## config.mk

```make
export PLATFORM = asap7
export DESIGN_NAME = square_position_ctrl_flat
export DESIGN_NICKNAME = d
export VERILOG_FILES = /design/src/rtl/square_position_ctrl_pkg.sv /design/src/rtl/square_position_ctrl_if.sv /design/src/rtl/square_position_ctrl_btn_debounce.sv /design/src/rtl/square_position_ctrl.sv /design/src/flat_wrapper.sv
export SDC_FILE = /design/constraint.sdc
export NUM_CORES = 1
export LEC_CHECK = 0
export ABC_AREA = 1
export BUFFER_PORTS_ARGS = -buffer_cell BUFx2_ASAP7_75t_R
export CAP_MARGIN = 5
export CORE_AREA = 1.5 1.5 23.7 12.9
export CORNER = TC
export DETAILED_ROUTE_END_ITERATION = 10
export DIE_AREA = 0 0 25.2 14.4
export GPL_TIMING_DRIVEN = 0
export PLACE_DENSITY = 0.59
export SETUP_SLACK_MARGIN = 40.0
export SLEW_MARGIN = 15
export SYNTH_ARGS = -nofsm -noshare
export SYNTH_HDL_FRONTEND = slang
export SYNTH_HIERARCHICAL = 1
export SYNTH_MINIMUM_KEEP_SIZE = 0
export SYNTH_SLANG_ARGS = --single-unit
```

## constraint.sdc

```tcl
# times in ps, capacitances in fF
create_clock -name Clock -period 290 [get_ports Clock]
set_input_delay 14.5 -clock Clock [delete_from_list [all_inputs] [get_ports Clock]]
set_output_delay 14.5 -clock Clock [all_outputs]
set_load 2 [all_outputs]
```

## src/rtl/square_position_ctrl_pkg.sv

```systemverilog
// Shared types and helpers for the moving-square position controller:
// direction codes, grid defaults and the per-axis cell stepping rule.
package square_position_ctrl_pkg;

    typedef enum logic [1:0] {
        DIR_NONE = 2'b00,
        DIR_DEC  = 2'b01,
        DIR_INC  = 2'b10
    } dir_e;

    localparam int GRID_MAX_DEF = 6;
    localparam int INIT_X_DEF   = 3;
    localparam int INIT_Y_DEF   = 4;
    localparam int POS_W        = 3;

    typedef logic [POS_W-1:0] pos_t;

    // Edges are handled explicitly so a 3-bit grid never relies on natural overflow.
    function automatic pos_t step_cell(input pos_t cur, input dir_e dir,
                                       input pos_t grid_max, input logic wrap);
        pos_t nxt;
        nxt = cur;
        case (dir)
            DIR_DEC: begin
                if (cur == '0) nxt = wrap ? grid_max : '0;
                else           nxt = cur - pos_t'(1);
            end
            DIR_INC: begin
                if (cur >= grid_max) nxt = wrap ? '0 : grid_max;
                else                 nxt = cur + pos_t'(1);
            end
            default: nxt = cur;
        endcase
        return nxt;
    endfunction

    // Opposite presses in the same cycle cancel and keep the base value.
    function automatic dir_e resolve_dir(input dir_e base, input logic dec, input logic inc);
        dir_e r;
        r = base;
        if (dec && !inc)      r = DIR_DEC;
        else if (inc && !dec) r = DIR_INC;
        return r;
    endfunction

endpackage

```

## src/rtl/square_position_ctrl_if.sv

```systemverilog
// Button/tick inputs and committed-position outputs of the position controller.
interface square_position_ctrl_if;
    import square_position_ctrl_pkg::*;

    logic btn_north;
    logic btn_south;
    logic btn_west;
    logic btn_east;
    logic frame_tick;
    pos_t pos_x;
    pos_t pos_y;
    logic moved;

    modport master (
        output btn_north, btn_south, btn_west, btn_east, frame_tick,
        input  pos_x, pos_y, moved
    );

    modport slave (
        input  btn_north, btn_south, btn_west, btn_east, frame_tick,
        output pos_x, pos_y, moved
    );
endinterface

```

## src/rtl/square_position_ctrl_btn_debounce.sv

```systemverilog
// Two-flop synchroniser plus counting debouncer for one raw push-button;
// emits a registered one-cycle pulse when the debounced level rises.
module btn_debounce #(
    parameter int DEBOUNCE_CYCLES = 1000000
) (
    input  logic Clock,
    input  logic Reset,
    input  logic btn_raw,
    output logic press
);

    localparam int CNT_W = (DEBOUNCE_CYCLES > 1) ? $clog2(DEBOUNCE_CYCLES) : 1;
    localparam logic [CNT_W-1:0] CNT_LAST = CNT_W'(DEBOUNCE_CYCLES - 1);

    logic [1:0]       sync_q, sync_d;
    logic [CNT_W-1:0] cnt_q, cnt_d;
    logic             level_q, level_d;
    logic             press_q, press_d;

    always_comb begin
        sync_d  = {sync_q[0], btn_raw};
        cnt_d   = '0;
        level_d = level_q;
        press_d = 1'b0;
        if (sync_q[1] != level_q) begin
            if (cnt_q == CNT_LAST) begin
                level_d = ~level_q;
                press_d = ~level_q;
            end else begin
                cnt_d = cnt_q + CNT_W'(1);
            end
        end
    end

    always_ff @(posedge Clock or posedge Reset) begin
        if (Reset) begin
            sync_q  <= '0;
            cnt_q   <= '0;
            level_q <= 1'b0;
            press_q <= 1'b0;
        end else begin
            sync_q  <= sync_d;
            cnt_q   <= cnt_d;
            level_q <= level_d;
            press_q <= press_d;
        end
    end

    assign press = press_q;

endmodule

```

## src/rtl/square_position_ctrl.sv

```systemverilog
// Debounces the four direction buttons, collects one pending move per axis
// and commits it to the square's grid position on each frame tick.
module square_position_ctrl
    import square_position_ctrl_pkg::*;
#(
    parameter int DEBOUNCE_CYCLES = 1000000,
    parameter int GRID_MAX        = GRID_MAX_DEF,
    parameter int INIT_X          = INIT_X_DEF,
    parameter int INIT_Y          = INIT_Y_DEF,
    parameter bit WRAP            = 1'b0
) (
    input  logic Clock,
    input  logic Reset,
    square_position_ctrl_if.slave bus
);

    localparam pos_t GRID_L   = pos_t'(GRID_MAX);
    localparam pos_t INIT_X_L = pos_t'(INIT_X);
    localparam pos_t INIT_Y_L = pos_t'(INIT_Y);

    logic press_north;
    logic press_south;
    logic press_west;
    logic press_east;

    btn_debounce #(.DEBOUNCE_CYCLES(DEBOUNCE_CYCLES)) u_db_north (
        .Clock(Clock), .Reset(Reset), .btn_raw(bus.btn_north), .press(press_north)
    );
    btn_debounce #(.DEBOUNCE_CYCLES(DEBOUNCE_CYCLES)) u_db_south (
        .Clock(Clock), .Reset(Reset), .btn_raw(bus.btn_south), .press(press_south)
    );
    btn_debounce #(.DEBOUNCE_CYCLES(DEBOUNCE_CYCLES)) u_db_west (
        .Clock(Clock), .Reset(Reset), .btn_raw(bus.btn_west), .press(press_west)
    );
    btn_debounce #(.DEBOUNCE_CYCLES(DEBOUNCE_CYCLES)) u_db_east (
        .Clock(Clock), .Reset(Reset), .btn_raw(bus.btn_east), .press(press_east)
    );

    pos_t pos_x_q, pos_x_d;
    pos_t pos_y_q, pos_y_d;
    dir_e pend_dx_q, pend_dx_d;
    dir_e pend_dy_q, pend_dy_d;
    logic moved_q, moved_d;

    // The tick commits the moves held before the edge; a press landing on the
    // same edge starts the next frame's pending move instead of being dropped.
    always_comb begin
        pos_x_d   = pos_x_q;
        pos_y_d   = pos_y_q;
        moved_d   = 1'b0;
        pend_dx_d = resolve_dir(bus.frame_tick ? DIR_NONE : pend_dx_q, press_west, press_east);
        pend_dy_d = resolve_dir(bus.frame_tick ? DIR_NONE : pend_dy_q, press_north, press_south);
        if (bus.frame_tick) begin
            pos_x_d = step_cell(pos_x_q, pend_dx_q, GRID_L, WRAP);
            pos_y_d = step_cell(pos_y_q, pend_dy_q, GRID_L, WRAP);
            moved_d = (pos_x_d != pos_x_q) || (pos_y_d != pos_y_q);
        end
    end

    always_ff @(posedge Clock or posedge Reset) begin
        if (Reset) begin
            pos_x_q   <= INIT_X_L;
            pos_y_q   <= INIT_Y_L;
            pend_dx_q <= DIR_NONE;
            pend_dy_q <= DIR_NONE;
            moved_q   <= 1'b0;
        end else begin
            pos_x_q   <= pos_x_d;
            pos_y_q   <= pos_y_d;
            pend_dx_q <= pend_dx_d;
            pend_dy_q <= pend_dy_d;
            moved_q   <= moved_d;
        end
    end

    assign bus.pos_x = pos_x_q;
    assign bus.pos_y = pos_y_q;
    assign bus.moved = moved_q;

endmodule

```

## src/flat_wrapper.sv

```systemverilog
// flat-port wrapper written by rule: the top's interface ports become plain ports
module square_position_ctrl_flat import square_position_ctrl_pkg::*;
#(
    parameter int DEBOUNCE_CYCLES = 1000000,
    parameter int GRID_MAX        = GRID_MAX_DEF,
    parameter int INIT_X          = INIT_X_DEF,
    parameter int INIT_Y          = INIT_Y_DEF,
    parameter bit WRAP            = 1'b0
)
  (Clock, Reset, bus_btn_north, bus_btn_south, bus_btn_west, bus_btn_east, bus_frame_tick, bus_pos_x, bus_pos_y, bus_moved);
  square_position_ctrl_if bus_i ();
  input  logic Clock;
  input  logic Reset;
  input wire logic [$bits(bus_i.btn_north)-1:0] bus_btn_north;
  input wire logic [$bits(bus_i.btn_south)-1:0] bus_btn_south;
  input wire logic [$bits(bus_i.btn_west)-1:0] bus_btn_west;
  input wire logic [$bits(bus_i.btn_east)-1:0] bus_btn_east;
  input wire logic [$bits(bus_i.frame_tick)-1:0] bus_frame_tick;
  output wire logic [$bits(bus_i.pos_x)-1:0] bus_pos_x;
  output wire logic [$bits(bus_i.pos_y)-1:0] bus_pos_y;
  output wire logic [$bits(bus_i.moved)-1:0] bus_moved;
  assign bus_i.btn_north = bus_btn_north;
  assign bus_i.btn_south = bus_btn_south;
  assign bus_i.btn_west = bus_btn_west;
  assign bus_i.btn_east = bus_btn_east;
  assign bus_i.frame_tick = bus_frame_tick;
  assign bus_pos_x = bus_i.pos_x;
  assign bus_pos_y = bus_i.pos_y;
  assign bus_moved = bus_i.moved;
  square_position_ctrl #(.DEBOUNCE_CYCLES(DEBOUNCE_CYCLES), .GRID_MAX(GRID_MAX), .INIT_X(INIT_X), .INIT_Y(INIT_Y), .WRAP(WRAP)) u_core (.Clock(Clock), .Reset(Reset), .bus(bus_i));
endmodule
```

======== Word-level counts from Yosys, hierarchy flattened ========
Index checks and enable logic that the tools add are counted.
word-level totals
  register bits after elaboration ......... 107
  bits of input ports ..................... 7
  output and inout port bits .............. 7
  logic and storage cells ................. 96
operators by class
  $add $sub $neg .......................... 8
  order comparisons ....................... 2
  equal/unequal tests ..................... 14
  muxes and demuxes ....................... 30
  bitwise gates (word level) .............. 4
  reduce and logical (&&, ||, !) cells .... 17
operator list
  kind                                              number
  2-to-1 mux 20 bit                                 8
  adder 20 x 1 -> 20 bit, second input constant     4
  == test 20 bit, second input constant             4
  2-to-1 mux 3 bit                                  6
  case mux 3 bit (2 select lines)                   2
  2-to-1 mux 2 bit                                  5
  2-to-1 mux 1 bit                                  9
  AND reduction 2 bit                               4
  adder 3 x 1 -> 3 bit, second input constant       2
  >= comparator 3 bit, second input constant        2
  logical NOT 3 bit                                 2
  != test 3 bit                                     2
  nonzero test 3 bit                                2
  subtractor 3 x 1 -> 3 bit, second input constant  2
  == test 2 x 1 -> 1 bit, second input constant     2
  == test 2 bit, second input constant              2
  logical AND 1 bit                                 4
  logical NOT 1 bit                                 4
  != test 1 bit                                     4
  NOT 1 bit                                         4
  logical OR 1 bit                                  1

======== Longest topological paths before layout ========
  depth after elaboration ................. 7
  mapped depth ............................ 7
  gate-level depth less buffers ........... 7

======== Hierarchy ========
The synthesis kept the hierarchy.
modules (own cells, without submodules)
  module                times used  cells each  area each (um^2)  seq. area each (um^2)
  btn_debounce          4           160         21.885            9.098
  square_position_ctrl  1           100         12.393            4.170

======== Least setup slack after synthesis ========
OpenSTA, ideal clock, no wires.
  kind .................................... reg2reg
  from .................................... register u_core.u_db_east.cnt_q[0]
  to ...................................... register u_core.u_db_east.cnt_q[14]
  library setup time ...................... 27.2 ps
  arrival time ............................ 214.4 ps
  required time ........................... 262.8 ps
  path slack .............................. 48.5 ps
  stages on the path, launching flop included .. 7
  buffers on the path ..................... 0
  period minus slack after synthesis ...... 241.5 ps
  path through ............................ DFFASRHQNx1 -> NOR2x2 -> NAND2x2 -> INVx4 -> NAND3x2 -> OAI21x1 -> AOI21x1
between the ends
  word-level cells in the longest chain between the ends .. 3
  elaborated cells on any way between the ends .. 4
  those cells by class .................... add/sub (1); eq/ne (1); mux (2)
RTL lines
  what                                                             line                                                                              RTL
  start, declared                                                  square_position_ctrl_btn_debounce.sv:16                                           logic [CNT_W-1:0] cnt_q, cnt_d;
  start signal, assigned                                           square_position_ctrl_btn_debounce.sv:43                                           cnt_q <= cnt_d;
  adder 20 x 1 -> 20 bit / == test 20 bit (equally long branches)  square_position_ctrl_btn_debounce.sv:30, square_position_ctrl_btn_debounce.sv:26
  2-to-1 mux 20 bit *                                              square_position_ctrl_btn_debounce.sv:26                                           if (cnt_q == CNT_LAST) begin
  2-to-1 mux 20 bit *                                              square_position_ctrl_btn_debounce.sv:25                                           if (sync_q[1] != level_q) begin
  via u_core.u_db_east.cnt_d[14]                                   square_position_ctrl_btn_debounce.sv:16
Mark *: on every way through the listed nets, which the timed path passes. The rest lies on a longest branch.
A chain may end at the register's enable or synchronous reset.

======== Final worst setup path ========
  from .................................... register u_core.u_db_east.cnt_q[11]
  to ...................................... register u_core.u_db_east.cnt_q[19]
The elaborated chain is that of the path after synthesis.

==> impl_results.md <==
- Yosys top cell area share: around two fifths
- Highest-count cells in the layout ignoring fill and taps: 125 x NOR2x1_ASAP7_75t_R, 108 x INVx1_ASAP7_75t_R, 107 x DFFASRHQNx1_ASAP7_75t_R, 107 x TIEHIx1_ASAP7_75t_R, 105 x NAND2x1_ASAP7_75t_R
- Post-route clock period utilization: 84.6%
- Number of placement rows: 41
- Clock insertion delay at the later pin of the skew report: around 58 ps
- Pin slew with the least headroom to its limit: 215 ps
- Most common cell after layout, fill and taps aside: NOR2x1_ASAP7_75t_R
- Power per unit of standard cell area: between 5000 and 6000 mW/mm^2
- Synthesized cell area: about 100 sq um
- Count of nets after finishing: 929
- Layout cell share with drive strength beyond 1: 21.0%
- Initial detailed-routing violation count: 135
- Fill cell instance count of the final layout: around 1,300
- Clock sink count: 107
- Post-detailed-route wirelength per cell: 1.59 microns
- Library cells used by synthesis: 27
- Cells taking the most area after synthesis: DFFASRHQNx1_ASAP7_75t_R 41%, NOR2x1_ASAP7_75t_R 11%, NAND2x1_ASAP7_75t_R 9.5%
- Slew Limit Headroom: 32.8%
- Initial standard-cell utilization of the core: roughly two fifths
- GRT Overall Usage: between 5 and 6%
- Minimum period implied by the final worst setup slack: about 250 ps
- Required @ worst endpoint: 329 ps
- # Max-Cap Violations: 0
- Core area: approximately 250 sq um
- Aggregate global routing overflow: 0
- Outcome: finished clean
- Maximum vdd ir drop: between 3 and 4 mV
- Max Root-Sink Buffers: 2
- Startpoint-to-endpoint class of the critical path: flip-flop to flip-flop
- Leak Pwr: 81.6 nW
- Average via count per standard cell: a little over 6
- Total Routed Length: 1600 microns
- Root buffer cell: BUFx8_ASAP7_75t_R
- Hold Vio Cnt, Final: 0
- Post-route cell area: 115 sq um
- # H-tree levels: 3
- Wire length of the first global-routing pass: approximately 2700 microns
- Cell type contributing the most total cell area after synthesis: DFFASRHQNx1_ASAP7_75t_R
- Placement Cell Area: 108 sq um
- Vias in the first global route: 5,834
- Residual DRC count: 0
- TritonCTS clock tree: built
- Flip-flop cell with the highest count after synthesis: DFFASRHQNx1_ASAP7_75t_R
- Post-synthesis register bit count: between 100 and 150
- Share of synthesized flip-flops with an asynchronous set or reset: 100%
- Mean post-synth cell area: 0.135 sq um
- Startpoint type of the worst setup path: flip-flop
- RSZ-0062 raised after global routing: true
- Endpoint arrival time on the critical path: 284 ps
- Largest fanout of any net on the critical path: 7
- Count of yosys warnings during synthesis: 37
- Endpoint kind of the worst setup timing path: flip-flop
- Half-perimeter wire length of the detailed placement result: 1160 microns
- Maximum number of pins on one net before global-route repair: 25
- N_diodes: 0
- Max-slew violation count: 0
- Total die area: ~360 sq um
- IO Pins: 14
- Number of iterations in the first detailed-routing pass: 2
- Maximum operating frequency: 4080 MHz
- Number of buffers inserted during clock tree synthesis: 9
- Antenna violation net count after detailed routing: 0
- Post-placement setup slack: 27.3 ps
- Via count of the routed design: 6,241
- Tightest Hold Check Type: input pin to flip-flop
- Final setup violation count: 0
- Synthesized instance count: 740
- Clock-pin slew on the worst setup and hold paths: between 20 and 25 ps
- Global placer's final weighted congestion: 0.540
- Area delta synth->final: 15.3%
- Fin Clk Skew: 4.27 ps
- Final setup margin: approximately 45 ps
- Die span in y: around 14 microns
- Sequential cell area fraction in the yosys report: 40.6%
- Die Width: 25.2 microns
- Final-layout setup total negative slack: 0 ps
- Input/output buffers: 12
## worst max-delay path: stages, from the launching register on
cell                     delay (ps)
DFFASRHQNx1_ASAP7_75t_R          83
AND2x2_ASAP7_75t_R               33
NAND2x1_ASAP7_75t_R              14
NOR2x1_ASAP7_75t_R               12
NAND2x1_ASAP7_75t_R              20
OAI21x1_ASAP7_75t_R              17
BUFx6f_ASAP7_75t_R               27
AOI21x1_ASAP7_75t_R              15
## flip-flops by register name, summed over array words and instances (netlist names), 3 cells and up
signal	flops
u_core/u_db_south/cnt_q	20
u_core/u_db_east/cnt_q	20
u_core/u_db_north/cnt_q	20
u_core/bus.pos_x	3
u_core/bus.pos_y	3
u_core/u_db_west/cnt_q	20
## timing repair
| item | in CTS | in global routing |
|---|---|---|
| setup buffers | 9 | 31 |
| hold buffers | 17 | 0 |
| resized for setup | 0 | 5 |
| setup endpoints to repair | 32 | 44 |
| endpoints found under the hold margin | 19 | 0 |
| pin swaps | 4 | 12 |
## final cells by class
| type | instances | area, sq um | share of cell area (%) |
|---|---|---|---|
| well taps | 82 | 2.39 | 2.08 |
| clock buffers | 12 | 2.03 | 1.76 |
| tie cells | 107 | 4.68 | 4.06 |
| repair buffers | 69 | 5.90 | 5.12 |
| clock inverters | 3 | 0.262 | 0.228 |
| inverters | 129 | 6.09 | 5.29 |
| multi-input cells | 494 | 52.6 | 45.6 |
| flip-flops and latches | 107 | 40.6 | 35.2 |
| plain buffers | 5 | 0.729 | 0.633 |
## metal layers
| metal | vias to the layer above | routed length [microns] | share of wire, % | global-route usage, % |
|---|---|---|---|---|
| M1 | 2538 | - | - | - |
| M2 | 3552 | 714 | 45 | 13.3 |
| M3 | 132 | 790 | 49 | 11.3 |
| M4 | 19 | 70 | 4.4 | 1.86 |
| M5 | 0 | 22 | 1.4 | 1.30 |
| M6 | 0 | 0 | 0 | 0 |
| M7 | - | 0 | 0 | 0 |
## worst paths after layout
path | start | end | slack, ps | depth (start not counted)
max in group asynchronous | Reset | u_core/u_db_west/cnt_q[15]$_DFF_PP0_ | 212 | 3
hold / removal | bus_btn_east | u_core/u_db_east/sync_q[0]$_DFF_PP0_ | 6 | 4
min in group asynchronous | Reset | u_core/pend_dx_q[0]$_DFFE_PP0P_ | 10 | 3
setup reg to reg | u_core/u_db_east/cnt_q[11]$_DFF_PP0_ | u_core/u_db_east/cnt_q[19]$_DFF_PP0_ | 45 | 7
hold reg to reg | u_core/u_db_north/sync_q[0]$_DFF_PP0_ | u_core/u_db_north/sync_q[1]$_DFF_PP0_ | 43 | 1
setup / recovery | u_core/u_db_east/cnt_q[11]$_DFF_PP0_ | u_core/u_db_east/cnt_q[19]$_DFF_PP0_ | 45 | 7
## power breakdown
part / switching (W) / internal, W
Clock: 0.000153 / 0.000141
Combinational: 0.0000532 / 0.0000270
Sequential: 0.00000611 / 0.000263
## metrics by stage
stage	cells	total power [W]	hold slack [ps]	util, %
2_1_floorplan	842	0.000338	4.12	-
5_1_grt	1008	0.000670	2.66	47.0
4_1_cts	977	0.000649	2.83	45.8
3_3_place_gp	936	0.000348	19.9	43.9
6_report	1008	0.000643	6.04	47.0
3_5_place_dp	936	0.000349	20.0	43.9
## synth_stat cells (5+ instances only)
library cell,count
BUFx6f_ASAP7_75t_R,5
NOR3x1_ASAP7_75t_R,8
INVx2_ASAP7_75t_R,14
NAND2x2_ASAP7_75t_R,13
AND2x2_ASAP7_75t_R,24
TIEHIx1_ASAP7_75t_R,5
NOR2x1_ASAP7_75t_R,125
OA21x2_ASAP7_75t_R,13
AOI21x1_ASAP7_75t_R,28
INVx1_ASAP7_75t_R,109
XNOR2x2_ASAP7_75t_R,8
NAND3x1_ASAP7_75t_R,38
NOR2x2_ASAP7_75t_R,12
AO21x1_ASAP7_75t_R,24
NAND2x1_ASAP7_75t_R,109
AND3x1_ASAP7_75t_R,38
OAI21x1_ASAP7_75t_R,38
DFFASRHQNx1_ASAP7_75t_R,107
## kinds of logic after synthesis
kind of cell              synth area share [%]
other                                    0.219
AOI/OAI and AO/OA                         12.1
buffers and inverters                     6.81
and+or+nand+nor                           38.7
xor gates and xnor gates                  1.63
DFF                                       40.6
Note: power is estimated with default switching activity, not from simulation.
